<file path="src/rtl/tri_bus_arbiter.sv">
// Round-robin arbiter for four requesters sharing one tri-state bus.
// Each grant drives the bus for at most max_burst cycles. A fixed number
// of idle turnaround cycles, with every output enable low, separates two
// owners so that no two drivers ever overlap on the wire.
module tri_bus_arbiter #(
  parameter int width      = 1,
  parameter int turnaround = 1,
  parameter int max_burst  = 16
) (
  input  logic               CLK,
  input  logic               RST_N,
  input  logic [3:0]         REQ,
  input  logic [4*width-1:0] DIN,
  output logic [3:0]         GRANT,
  output logic [3:0]         OE,
  output logic [width-1:0]   BUS_DOUT,
  output logic               BUSY
);

  typedef enum logic [1:0] {
    ST_IDLE  = 2'd0,
    ST_DRIVE = 2'd1,
    ST_TURN  = 2'd2
  } state_t;

  localparam logic [7:0] LP_MAX_BURST  = 8'(max_burst);
  localparam logic [3:0] LP_TURNAROUND = 4'(turnaround);

  state_t     r_state, w_stateNext;
  logic [1:0] r_ptr, w_ptrNext;
  logic [1:0] r_owner, w_ownerNext;
  logic [7:0] r_bcnt, w_bcntNext;
  logic [3:0] r_tcnt, w_tcntNext;
  logic [3:0] r_grant, w_grantNext;
  logic       w_selValid;
  logic [1:0] w_selIdx;
  logic       w_release;

  // Round-robin search starting at the pointer. The loop runs from the
  // farthest offset down, so the closest active requester is written last.
  always_comb begin
    w_selValid = 1'b0;
    w_selIdx   = r_ptr;
    for (int i = 3; i >= 0; i--) begin
      if (REQ[r_ptr + 2'(i)]) begin
        w_selValid = 1'b1;
        w_selIdx   = r_ptr + 2'(i);
      end
    end
  end

  // The owner lets go when its request drops or its burst is used up.
  // If both happen on the same edge, it still counts as one release.
  always_comb begin
    w_release = !REQ[r_owner] || (r_bcnt == LP_MAX_BURST);
  end

  // Next-state logic. New grants come only from IDLE or from the last
  // turnaround cycle. While the bus is owned or turning around, requests
  // from other requesters are ignored.
  always_comb begin
    w_stateNext = r_state;
    w_ptrNext   = r_ptr;
    w_ownerNext = r_owner;
    w_bcntNext  = r_bcnt;
    w_tcntNext  = r_tcnt;
    w_grantNext = r_grant;
    case (r_state)
      ST_IDLE: begin
        if (w_selValid) begin
          w_stateNext = ST_DRIVE;
          w_ownerNext = w_selIdx;
          w_grantNext = 4'b0001 << w_selIdx;
          w_bcntNext  = 8'd1;
        end
      end
      ST_DRIVE: begin
        if (w_release) begin
          w_stateNext = ST_TURN;
          w_grantNext = 4'b0000;
          w_tcntNext  = LP_TURNAROUND;
          w_ptrNext   = r_owner + 2'd1;
        end else begin
          w_bcntNext = r_bcnt + 8'd1;
        end
      end
      ST_TURN: begin
        if (r_tcnt <= 4'd1) begin
          w_tcntNext = 4'd0;
          if (w_selValid) begin
            w_stateNext = ST_DRIVE;
            w_ownerNext = w_selIdx;
            w_grantNext = 4'b0001 << w_selIdx;
            w_bcntNext  = 8'd1;
          end else begin
            w_stateNext = ST_IDLE;
          end
        end else begin
          w_tcntNext = r_tcnt - 4'd1;
        end
      end
      default: begin
        w_stateNext = ST_IDLE;
        w_grantNext = 4'b0000;
      end
    endcase
  end

  // State register. Reset clears the grant at once, so the bus drivers
  // stop immediately without waiting for a turnaround.
  always_ff @(posedge CLK or negedge RST_N) begin
    if (!RST_N) begin
      r_state <= ST_IDLE;
      r_ptr   <= 2'd0;
      r_owner <= 2'd0;
      r_bcnt  <= 8'd0;
      r_tcnt  <= 4'd0;
      r_grant <= 4'b0000;
    end else begin
      r_state <= w_stateNext;
      r_ptr   <= w_ptrNext;
      r_owner <= w_ownerNext;
      r_bcnt  <= w_bcntNext;
      r_tcnt  <= w_tcntNext;
      r_grant <= w_grantNext;
    end
  end

  // The bus mux is driven straight from the registered grant, with no data
  // register in the path. It reads all zeros when nobody owns the bus.
  always_comb begin
    BUS_DOUT = '0;
    for (int k = 0; k < 4; k++) begin
      if (r_grant[k]) begin
        BUS_DOUT = BUS_DOUT | DIN[k*width +: width];
      end
    end
  end

  assign GRANT = r_grant;
  assign OE    = r_grant;
  assign BUSY  = (r_state != ST_IDLE);

endmodule

</file>
<file path="config.mk">
export PLATFORM = asap7
export DESIGN_NAME = tri_bus_arbiter
export DESIGN_NICKNAME = d
export VERILOG_FILES = /design/src/rtl/tri_bus_arbiter.sv
export SDC_FILE = /design/constraint.sdc
export NUM_CORES = 1
export LEC_CHECK = 0
export ABC_AREA = 1
export BUFFER_PORTS_ARGS = -buffer_cell BUFx2_ASAP7_75t_R
export CAP_MARGIN = 10
export CELL_PAD_IN_SITES_DETAIL_PLACEMENT = 0
export CELL_PAD_IN_SITES_GLOBAL_PLACEMENT = 1
export CORE_ASPECT_RATIO = 1.5
export CORE_UTILIZATION = 47
export CORNER = TC
export DETAILED_ROUTE_END_ITERATION = 16
export HOLD_SLACK_MARGIN = 8.0
export PLACE_DENSITY_LB_ADDON = 0.2
export SLEW_MARGIN = 0
export SYNTH_ARGS = -nofsm -noshare
export SYNTH_HDL_FRONTEND = slang
export SYNTH_SLANG_ARGS = --single-unit
</file>
<file path="constraint.sdc">
# times in ps, capacitances in fF
create_clock -name CLK -period 360 [get_ports CLK]
set_input_delay 54 -clock CLK [delete_from_list [all_inputs] [get_ports CLK]]
set_output_delay 54 -clock CLK [all_outputs]
set_load 5 [all_outputs]
</file>
==> results of run 1 <==
## where the power goes
part | internal (W) | switching, W
sequential | 0.0000817 | 0.0000232
combinational | 0.000129 | 0.000241
clock | 0.00000985 | 0.0000232
total | 0.000221 | 0.000287
## through the flow
stage          setup WS, ps  cells  area (um2)
4_1_cts                26.1    318        30.0
6_report               26.3    318        30.0
2_1_floorplan          53.9    235        26.9
5_1_grt                10.1    318        30.0
3_5_place_dp           31.0    314        29.7
3_3_place_gp           32.1    314        29.7
## cell type report
type	count	share of cell area, %
clock buffer	3	0.730
timing repair buffer	22	5.69
sequential	22	27.8
inverter	35	5.26
multi-input combinational	147	50.6
tap	66	6.42
tie	22	3.21
clock inverter	1	0.243
## layout by cell type (no fill, tap or decap), types with 3 or more instances in the layout
cell type	count
NAND2x1	36
INVx1	32
OAI21x1	31
NOR2x1	26
DFFASRHQNx1	22
TIEHIx1	22
BUFx2	22
AOI21x1	12
AO21x1	8
AND3x1	7
OA21x2	6
AND2x2	4
XOR2x2	4
INVx2	3
## how the worst max path moves through the flow
stage | startpoint | end | slack, ps | cells after the start
final | r_ptr[0] | r_bcnt[4] | 26 | 11
after global routing | r_bcnt[4] | r_bcnt[7] | 10 | 12
after CTS | r_bcnt[4] | r_bcnt[7] | 26 | 12
after detailed placement | r_ptr[0] | r_bcnt[4] | 31 | 9
after global placement | r_ptr[0] | r_bcnt[5] | 32 | 11
after floorplan | r_ptr[0] | r_bcnt[5] | 54 | 9
## worst max-delay path: stages (launching register included)
cell and delay (ps):
DFFASRHQNx1 82, BUFx6f 34, INVx2 20, NAND2x1 17, NAND2x1 20, NOR2x1 20
NAND3x1 21, OAI21x1 18, OAI21x1 14, BUFx3 36, NAND2x1 18, OAI21x1 11
## registers in the layout, indices dropped and copies added (netlist names)
register and count:
r_owner 2, r_state 2, r_bcnt 8, r_ptr 2, r_tcnt 4, GRANT 4
## metal layers
metal / share of wire [%] / vias to the layer above
M3: 59 / 53
M1: - / 730
M6: 0 / 0
M4: 4.0 / 14
M2: 34 / 971
M5: 2.8 / 0
M7: 0 / -
## cell families after synthesis
group	count (synthesis)
xor+xnor	6
other cells	1
compound gates	62
simple gates	79
flops	22
buf+inv	44
==> reports/summary.md, run 1 <==
By area the synthesized netlist is led by DFFASRHQNx1 (32%), OAI21x1 (14%), NAND2x1 (12%). The count of vias placed by the detailed router came out at 1768. The first-pass GRT wire length was 733 um; the setup TNS was 0 ps. The run gives 1.01% as the M4 track utilization from global routing.

Clock skew on the completed layout was measured at 4.40 ps. For the worst endpoint required time, the log shows 390 ps. The synthesized area per cell is 0.121 um2, and the port buffer count is 19. Using the TritonRoute via totals, the vias-per-cell ratio works out to 5.56. The most used flip-flop cell after synthesis is DFFASRHQNx1.

The last weighted congestion value of the routability-driven placer was 0.557; the number of global-route vias before repair was 1782. The run finished with clean final reports. The run gives 2 as the detailed-router iteration count before antenna repair.

The worst hold margin is 9.67 ps. The number of antenna diodes in the final layout is 0. The post-route fraction of the period consumed by the critical path was 92.7%. Setup repair after global routing left no endpoint under its margin. STA classifies the critical path startpoint as a flop. The number of distinct library cell variants in the gate-level netlist after synthesis came out at 27. The horizontal die dimension was 8.07 um; the achievable clock frequency was 3000 MHz. For the pin with the worst max-slew slack, the measured transition is 103 ps. The count of warnings emitted by yosys was 1.

The fraction of the mapped netlist area in compound gates came out at 26.9%. Dividing the detail-routed wire length by the instance count gives 1.33 um. Entering global routing, the biggest net connects 23 pins.

Headroom to the max-slew limit came out at 67.7%. TritonCTS built the clock tree. The analysis attributes to cell leakage a power of 19.6 nW. After floorplanning, the core was sized to cover 53.4 um2. The count of nets left with antenna violations after detail routing was 0. The worst setup path is captured at a flop. Data arrives at the worst endpoint at 364 ps.

The clock transition at the registers of the reported paths was 39 ps. The synthesized design contains 22 register bits. The H-tree depth came out at 1. The number of buffers on the longest clock path was 2. Summed over all layers, the global routing overflow is 0.

Clock latency at the later pin of the worst-skew pair: 49 ps. For this run, global-route usage on M2 was measured as 11.2%. After detailed routing, the wire length on M2 is 143 um. Once the floorplan was initialized, standard cells occupied 48.6% of the core. The floorplan has 33 rows. The tools report the final count of negative-setup-slack endpoints as 0. Global routing consumed, over all layers together, 6.25% of the routing resources. Layer with the highest usage: M3. The fraction of the yosys area taken by sequential cells is 32.1%.

Summed over all nets, the half-perimeter wirelength after detailed placement is 362 um. The tools report the storage element area as 8.34 um2. Area of the multi-input gates: 15.2 um2. For the total standard cell area after synthesis, the log shows 26.0 um2. The fraction of synthesized cell area taken by the top area cell type was 32.1%; the number of DRC markers after the initial detailed-route iteration was 23.

Clock tree synthesis found a total of 22 sinks. Counting the fill cells in the layout gives 345. The routed design has 422 um of wire.

In this run the critical register-to-register path is captured at r_bcnt[4]. The share of async-settable or async-resettable flops after synthesis was 100%. The synthesized instance count is 214.

The peak ir drop on the vdd network is 3.10 mV. Setup slack of the most critical reg-to-reg path: 26 ps. The critical path in this run is classified as reg2reg. The tools report the final count of hold timing violations as 0. The die covers 89.6 um2. In this run, post-CTS hold repair placed 0 buffers. Of the total synthesized cell area, the portion taken by XOR and XNOR cells is 3.70%. The worst register-to-register path has a depth of 11. The simple-gate share of the synthesized area was 27.7%. In this run the critical register-to-register path is launched from r_ptr[0]. Summing the areas of all fa, ha and maj instances in the mapped netlist gives 0% of the synthesized area. The path type of the worst min-delay path is in2async.

In this run the count of I/O pins placed on the die edge is 20. The layout net count is 263, and the vertical die dimension is 11.1 um. Of all nets on the critical path, the largest fanout is 14.

The tools report the total design power as 0.000508 W. The run gives 15.6% as the M3 routing resource usage after global routing. The most common cell in the synthesized netlist is NAND2x1. Compared with the post-synthesis result, the final layout area differs by 15.3%. CTS placed an instance of BUFx2 at the clock tree root. In the final layout, the share of cells above drive strength 1 is 18.7%. The number of setup buffers added after CTS is 0.

For the fraction of the core area covered by cells at the end of the flow, the log shows 56.1%. After detailed routing, the M3 layer carries 248 um of wire. Remaining design rule violation count: 0. Largest area contributor in the netlist: DFFASRHQNx1. Post-CTS repair changed the size of 0 cells. Max-cap violations in this run came to 0. The amount of wire on M4 after detailed routing came out at 17 um. The worst path needs 334 ps of the cycle, external delays included. Areal power density over the cells: 17000 nW/um2. Final number of max-transition violations: 0.

The combinational family with the most area after synthesis was simple AND/OR/NAND/NOR gates. After synthesis, the most frequently instantiated cells are NAND2x1 (36), INVx1 (32), OAI21x1 (31), NOR2x1 (26), DFFASRHQNx1 (22). The tools report the number of CTS-inserted buffers as 3.
No activity file was read; power rests on OpenSTA's default activity.
==> inputs of run 2 (changes only) <==
--- a/config.mk
+++ b/config.mk
@@ -5,13 +5,12 @@
 export SDC_FILE = /design/constraint.sdc
 export NUM_CORES = 1
 export LEC_CHECK = 0
-export ABC_AREA = 1
 export BUFFER_PORTS_ARGS = -buffer_cell BUFx2_ASAP7_75t_R
 export CAP_MARGIN = 10
 export CELL_PAD_IN_SITES_DETAIL_PLACEMENT = 0
 export CELL_PAD_IN_SITES_GLOBAL_PLACEMENT = 1
 export CORE_ASPECT_RATIO = 1.5
-export CORE_UTILIZATION = 47
+export CORE_UTILIZATION = 46
 export CORNER = TC
 export DETAILED_ROUTE_END_ITERATION = 16
 export HOLD_SLACK_MARGIN = 8.0
==> run 2 against run 1 <==
  * Critical path depth decreased by 6
  * Register-to-register slack improved by 28 ps
  * Wire length is 11% lower
  * Clock power rose by 22%
  * Setup slack improved by 28 ps
  * Critical path type unchanged
  * Largest power group unchanged
==> reports/summary.md, run 2 <==
The run finished with clean final reports. The run gives 47.4% (-1.3 points) as the initial cell density of the core. The horizontal die dimension was 7.48 um (-7.3%); the hold buffer count at cts was 0 (unchanged).

Number of DRC markers after the initial detailed-route iteration: 28 (+22%). The port buffer count works out to 19 (unchanged). Number of filler cells placed in the layout: 254 (-26%). The setup path with the least slack is of type reg2reg.

The synthesized area per cell came out at 0.139 um2 (+15%). By area the synthesized netlist is led by DFFASRHQNx1 (40%), OA21x2 (6.9%), AO21x1 (5.1%). The achievable clock frequency is 3270 MHz (+9.0%), and the remaining design rule violation count is 0 (unchanged). The largest incremental delay on the critical path is 92 ps (+10 ps), and the post-route clock skew is 4.18 ps (-0.216 ps). The final number of max-transition violations was 0 (unchanged). The tools report the standard cell area after detailed placement as 23.9 um2 (-20%). In this run the worst hold path is classified as in2async. The run gives 14.8 nW (-24%) as the static power due to leakage. The combinational family with the most area after synthesis was compound AO/OA/AOI/OAI gates.

The last weighted congestion value of the routability-driven placer was 0.513 (-7.9%); the flop and latch count out of synthesis was 22 (unchanged). The count of nets left with antenna violations after detail routing came out at 0 (unchanged). Counting flops per register, the top entry is r_bcnt.

The synthesized-area fraction occupied by xor and xnor cells came out at 0.774% (-2.9 points). The share of synthesized cell area in full adder, half adder and majority cells is 0% (unchanged), and the fraction of synthesized cell area taken by the top area cell type is 40.3% (+8.2 points). Number of global-route vias before repair: 1391 (-22%).

The quantity of gates resized following cts came out at 0 (unchanged). The most frequent cell on the critical path is OR4x2. The commonest cells after synthesis are DFFASRHQNx1 (22), INVx1 (17), OA21x2 (14), AO21x1 (12), NAND2x1 (11). Among all cell types in the netlist, the one instantiated most often is DFFASRHQNx1.

The tools report the half-perimeter wire length after detailed placement as 292 um (-19%). The run gives 2 (unchanged) as the number of buffers on the longest clock path. The worst endpoint required time was 389 ps (about the same).

The root buffer selected by CTS is BUFx2. The shortest period the worst path allows was 306 ps (-27.7 ps). The flip-flop count of the largest register, all copies and words added is 8 (unchanged).

Compared with the post-synthesis result, the final layout area differs by 17.1%. STA classifies the critical path endpoint as a flop. For the antenna cell count, the log shows 0 (unchanged). The tools report the total grt overflow as 0 (unchanged).

The global-route total usage across every layer was 6.13% (-0.12 points). Total setup buffers inserted after CTS: 0 (unchanged). The top cell types in the final layout, fill and taps aside, are DFFASRHQNx1 (22), TIEHIx1 (22), BUFx2 (22), INVx1 (17), OA21x2 (14). The logs give 195 (-26%) for the layout net count and 30 (-9.1%) for the floorplan row count. The worst hold margin was 10.8 ps (+1.13 ps); the first-pass GRT wire length was 613 um (-16%). The fraction of the mapped netlist area in compound gates was 31.9% (+4.9 points); the number of top-level pins was 20 (unchanged). The top flip-flop cell by instance count after synthesis is DFFASRHQNx1.

The detailed-router iteration count before antenna repair was 2 (unchanged); the H-tree depth was 1 (unchanged). The run gives 0 (unchanged) as the final count of negative-setup-slack endpoints. TritonCTS built the clock tree.

On the critical path, the stage with the largest delay is an instance of DFFASRHQNx1. The tools report the setup TNS as 0 ps (unchanged). For the arrival time of the worst setup path, the log shows 335 ps (-29 ps).

The number of CTS-inserted buffers was 3 (unchanged). Fraction of the yosys area taken by sequential cells: 40.3% (+8.2 points). For the count of vias placed by the detailed router, the log shows 1478 (-16%).

The vertical die dimension is 10.2 um (-8.0%), and the post-route fraction of the period consumed by the critical path is 85.0% (-7.7 points). Of all cell types, the one taking the most synthesized area is DFFASRHQNx1. Number of gates on the worst path with buffers counted: 5 (-6). The number of distinct library cell variants in the gate-level netlist after synthesis was 31 (+15%); the depth of the worst register-to-register path was 5 (-6). The logs give 0 (unchanged) for the final count of hold timing violations and 43.7 um2 (-18%) for the floorplan core area. The via count normalized by instance count came out at 6.06 (+9.0%). In this design, the largest share of critical-path delay is due to simple AND/OR/NAND/NOR gates.

Setup repair after global routing left no endpoint under its margin. The tools report the type of origin of the critical path as a flop. The synthesized instance count is 149 (-30%), and the relative max-transition margin is 68.7% (+0.96 points).

The logs give 23 (unchanged) for the maximum number of pins on one net before global-route repair and 76.4 um2 (-15%) for the total die area. The areal power density over the cells works out to 17800 nW/um2 (+5.1%). The transition time of the tightest slew-check pin is 100 ps (-3.07 ps), and the clock transition at the registers of the reported paths is 38 ps (about the same).

The total buffers and inverters traversed by the critical path is 0 (-3). The peak ir drop on the vdd network was 6.05 mV (+95%); the ratio of cells with drive above 1 in the final layout was 29.3% (+11 points). For the clock latency at the later pin of the worst-skew pair, the log shows 48 ps (about the same).

For the reported max-cap violation count, the log shows 0 (unchanged). The critical path goes through AND4x1 > AND5x1 > OR4x2 > OR4x2 > AOI21x1. The total standard cell area after synthesis was 20.7 um2 (-20%).

The routed wirelength normalized by instance count works out to 1.53 um (+16%). The count of warnings emitted by yosys was 1 (unchanged). The simple-gate share of the synthesized area is 18.5% (-9.2 points). The number of clock sinks seen by CTS is 22 (unchanged), and the aggregate routed wire length is 374 um (-11%).

The share of async-settable or async-resettable flops after synthesis is 100% (unchanged). The tools report the final instance area as 24.3 um2 (-19%). The maximum net fanout on the critical path works out to 15 (+1).
## run 2: cell families (layout without fill, tap and decap cells)
group,Yosys count,after routing
xor gates and xnor gates,1,1
and+or+nand+nor,41,41
DFF,22,22
buffers and inverters,27,41
other,1,22
AOI/OAI and AO/OA,57,57
## run 2: area by class of cell
type | count | area [um2] | share of cell area [%]
Timing Repair Buffer | 20 | 1.47 | 6.07
Tie cell | 22 | 0.962 | 3.97
Sequential cell | 22 | 8.34 | 34.4
Inverter | 17 | 0.744 | 3.06
Tap cell | 60 | 1.75 | 7.21
Clock buffer | 4 | 0.394 | 1.62
Multi-Input combinational cell | 99 | 10.6 | 43.7
## run 2: worst paths after layout
kind,endpoint,from,slack [ps]
setup / recovery,r_bcnt[2],r_bcnt[1],54
hold / removal,r_bcnt[7],RST_N,11
setup reg to reg,r_bcnt[2],r_bcnt[1],54
hold reg to reg,r_tcnt[3],r_tcnt[3],55
max in group asynchronous,GRANT[0],RST_N,323
min in group CLK,r_tcnt[3],r_tcnt[3],55
## run 2: routing by layer
metal | vias to the layer above | global-route usage, % | routed length [um]
M1 | 574 | - | -
M2 | 831 | 12.4 | 144
M3 | 62 | 13.7 | 195
M4 | 11 | 1.59 | 22
M5 | 0 | 1.89 | 11
M6 | 0 | 0 | 0
M7 | - | 0 | 0
## run 2: worst reg2reg max path, stage by stage (launching register included)
cell and delay [ps]:
DFFASRHQNx1 92, AND4x1 28, AND5x1 28, OR4x2 73
OR4x2 53, AOI21x1 13
## run 2: metrics by stage
step / total power, W / util [%] / setup slack (ps) / std cells
finish: 0.000432 / 55.5 / 54.0 / 244
global route: 0.000450 / 55.5 / 47.8 / 244
detailed placement: 0.000394 / 54.6 / 55.5 / 240
floorplan: 0.000369 / - / 67.7 / 170
CTS: 0.000434 / 55.5 / 54.0 / 244
global placement: 0.000392 / 54.6 / 58.7 / 240
## run 2: power by group
group	total, W	internal [W]	leakage [nW]	switching (W)
Combinational	0.000255	0.000112	10.8	0.000143
Clock	0.0000402	0.0000179	0.443	0.0000223
Sequential	0.000137	0.000101	3.58	0.0000355
Total	0.000432	0.000232	14.8	0.000200
==> inputs of run 3 (changes only) <==
--- a/config.mk
+++ b/config.mk
@@ -5,14 +5,14 @@
 export SDC_FILE = /design/constraint.sdc
 export NUM_CORES = 1
 export LEC_CHECK = 0
-export BUFFER_PORTS_ARGS = -buffer_cell BUFx2_ASAP7_75t_R
 export CAP_MARGIN = 10
 export CELL_PAD_IN_SITES_DETAIL_PLACEMENT = 0
 export CELL_PAD_IN_SITES_GLOBAL_PLACEMENT = 1
 export CORE_ASPECT_RATIO = 1.5
-export CORE_UTILIZATION = 46
+export CORE_UTILIZATION = 50
 export CORNER = TC
 export DETAILED_ROUTE_END_ITERATION = 16
+export DONT_BUFFER_PORTS = 1
 export HOLD_SLACK_MARGIN = 8.0
 export PLACE_DENSITY_LB_ADDON = 0.2
 export SLEW_MARGIN = 0
==> run 3 against run 2 <==
  * Global-route usage is 0.24 points higher
  * Sequential share of layout area is 2.2 points higher
  * Wire length decreased by 5.9%
  * Total power is 4.4% lower
  * Via count down 4.7%
  * Non-clock buffer count down 18
  * Cell count decreased by 9.0%
  * Utilization is 2.8 points higher
  * Die area decreased by 6.2%
==> reports/summary.md, run 3 (synthesis gave the netlist of run 2 again) <==
The total die area was 71.7 um2 (-6.2%). The total instance count after detailed placement is 217 (-9.6%), and the final number of max-transition violations is 0 (unchanged). The min-delay analysis places its worst path in the category in2async. The number of global-route vias before repair is 1318 (-5.2%). The tools report the aggregate routed wire length as 352 um (-5.9%). The flow ran to the end, and the final reports show no timing, DRC or antenna violations. The via count normalized by instance count is 6.35 (+4.8%), and the post-route clock skew is 4.43 ps (+0.253 ps).

The run gives 8.34 um2 (unchanged) as the storage element area. The static power due to leakage is 13.5 nW (-9.0%). The floorplan core area is 39.2 um2 (-10%). The port buffer count is 0 (-19), and the number of buffers on the longest clock path is 2 (unchanged).

Arrival time of the worst setup path: 339 ps (+4 ps). The transition time of the tightest slew-check pin is 110 ps (+9.47 ps). Layer with the highest usage: M3. The M3 routing resource usage after global routing was 13.5% (-0.14 points). The maximum net fanout on the critical path came out at 15 (unchanged). The tree is rooted in a BUFx2. Count of nets left with antenna violations after detail routing: 0 (unchanged).

Ranked by flip-flop count, first place goes to r_bcnt. The run gives 0 (unchanged) as the final count of negative-setup-slack endpoints. For the layout net count, the log shows 177 (-9.2%). The worst endpoint required time is 392 ps (+3 ps). TritonCTS built the clock tree. Setup TNS: 0 ps (unchanged). The H-tree depth came out at 1 (unchanged). The tools report the area of the multi-input gates as 10.6 um2 (unchanged). The floorplan row count is 28 (-6.7%).

Number of clock sinks seen by CTS: 22 (unchanged). STA classifies the critical path endpoint as a flop. The shortest period the worst path allows was 307 ps (+0.991 ps); the peak ir drop on the vdd network was 6.48 mV (+7.1%). The antenna cell count is 0 (unchanged). Maximum number of pins on one net before global-route repair: 23 (unchanged). For the number of DRC markers after the initial detailed-route iteration, the log shows 40 (+43%).

The standard cell area after detailed placement was 22.4 um2 (-6.3%); the remaining design rule violation count was 0 (unchanged). The tools report the final instance area as 22.8 um2 (-5.9%). The horizontal die dimension is 7.26 um (-3.0%), and the worst hold margin is 12.3 ps (+1.52 ps).

The library cells used most frequently in the layout, excluding fill and tap cells, are DFFASRHQNx1 (22), TIEHIx1 (22), INVx1 (17), OA21x2 (14), AO21x1 (12). The areal power density over the cells was 18100 nW/um2 (+1.5%). Relative to the synthesized area, the layout overhead comes to 10.2%.

The reported max-cap violation count is 0 (unchanged). Type of origin of the critical path: a flop. Flip-flop count of the largest register, all copies and words added: 8 (unchanged). The vertical die dimension works out to 9.88 um (-3.3%).

The routed wirelength normalized by instance count works out to 1.59 um (+3.4%). Setup repair after global routing left no endpoint under its margin. The ratio of cells with drive above 1 in the final layout came out at 21.7% (-7.7 points).

The run gives 0 (unchanged) as the total setup buffers inserted after CTS. The logs give 65.7% (-3.0 points) for the relative max-transition margin and 0 (unchanged) for the final count of hold timing violations. The tools report the M4 track utilization from global routing as 1.55% (-0.037 points).

Number of CTS-inserted buffers: 3 (unchanged). The run gives 3260 MHz (-0.32%) as the achievable clock frequency. The number of filler cells placed in the layout came out at 224 (-12%).

The run gives 13.4% (+0.93 points) as the M2 layer usage reported by global route. The run gives 591 um (-3.6%) as the first-pass GRT wire length. The clock latency at the later pin of the worst-skew pair came out at 48 ps (about the same). The critical path in this run is classified as reg2reg. Count of vias placed by the detailed router: 1409 (-4.7%). For the initial cell density of the core, the log shows 52.9% (+5.5 points). The post-route fraction of the period consumed by the critical path came out at 85.3% (+0.28 points). The total grt overflow is 0 (unchanged). The global-route total usage across every layer was 6.37% (+0.24 points); the half-perimeter wire length after detailed placement was 273 um (-6.5%).

The detailed-router iteration count before antenna repair is 4 (+2), and the post-route non-filler standard cell count is 222 (-9.0%). The logs give 20 (unchanged) for the number of top-level pins and 0.523 (+1.9%) for the last weighted congestion value of the routability-driven placer. The clock transition at the registers of the reported paths works out to 38 ps (about the same).
-- run 3: cell types whose count changed in the layout (fill, tap and decap cells not counted) --
cell,delta
BUFx2,-18
-- run 3: layout make-up --
type / count / area share, %
tap: 56 / 7.15
clock buffer: 4 / 1.72
multi-input combinational: 99 / 46.4
sequential: 22 / 36.5
timing repair buffer: 2 / 0.702
tie: 22 / 4.21
inverter: 17 / 3.26
-- run 3: per-layer routing --
layer / routed length [um] / part of all wire, % / up-vias
M4: 27 / 7.7 / 17
M7: 0 / 0 / -
M3: 190 / 54 / 52
M2: 120 / 34 / 802
M1: - / - / 538
M5: 13 / 3.7 / 0
M6: 0 / 0 / 0
-- run 3: path summary, 6_finish.rpt --
| path | slack [ps] | depth (start not counted) | to | from |
|---|---|---|---|---|
| setup / recovery | 53 | 5 | r_bcnt[6] | r_bcnt[1] |
| hold / removal | 12 | 1 | r_bcnt[7] | RST_N |
| setup reg to reg | 53 | 5 | r_bcnt[6] | r_bcnt[1] |
| hold reg to reg | 55 | 1 | r_tcnt[3] | r_tcnt[3] |
| max in group asynchronous | 322 | 1 | r_tcnt[1] | RST_N |
| min in group CLK | 36 | 3 | r_owner[1] | REQ[1] |
-- run 3: worst max-delay path: stages, from the launching register on --
cell and delay, ps:
DFFASRHQNx1 93, AND4x1 29, AND5x1 28, OR4x2 73, NAND2x2 35, AO32x1 32
-- run 3: repair_timing --
item	4_1_cts	5_1_grt
endpoints found under the hold margin	22	0
hold buffers	1	0
resized for setup	0	0
-- run 3: metrics by stage --
step	utilization [%]	worst slack [ps]	total power, W
finish	58.3	53.0	0.000413
floorplan	-	67.7	0.000369
detailed placement	57.1	56.4	0.000374
global route	58.3	47.2	0.000429
global placement	57.1	59.5	0.000372
CTS	58.3	55.9	0.000414
-- run 3: power by group --
part	total (W)	leakage [nW]	switching (W)	internal (W)
combinational	0.000233	9.45	0.000133	0.0000995
clock	0.0000400	0.443	0.0000221	0.0000179
sequential	0.000140	3.58	0.0000386	0.000101
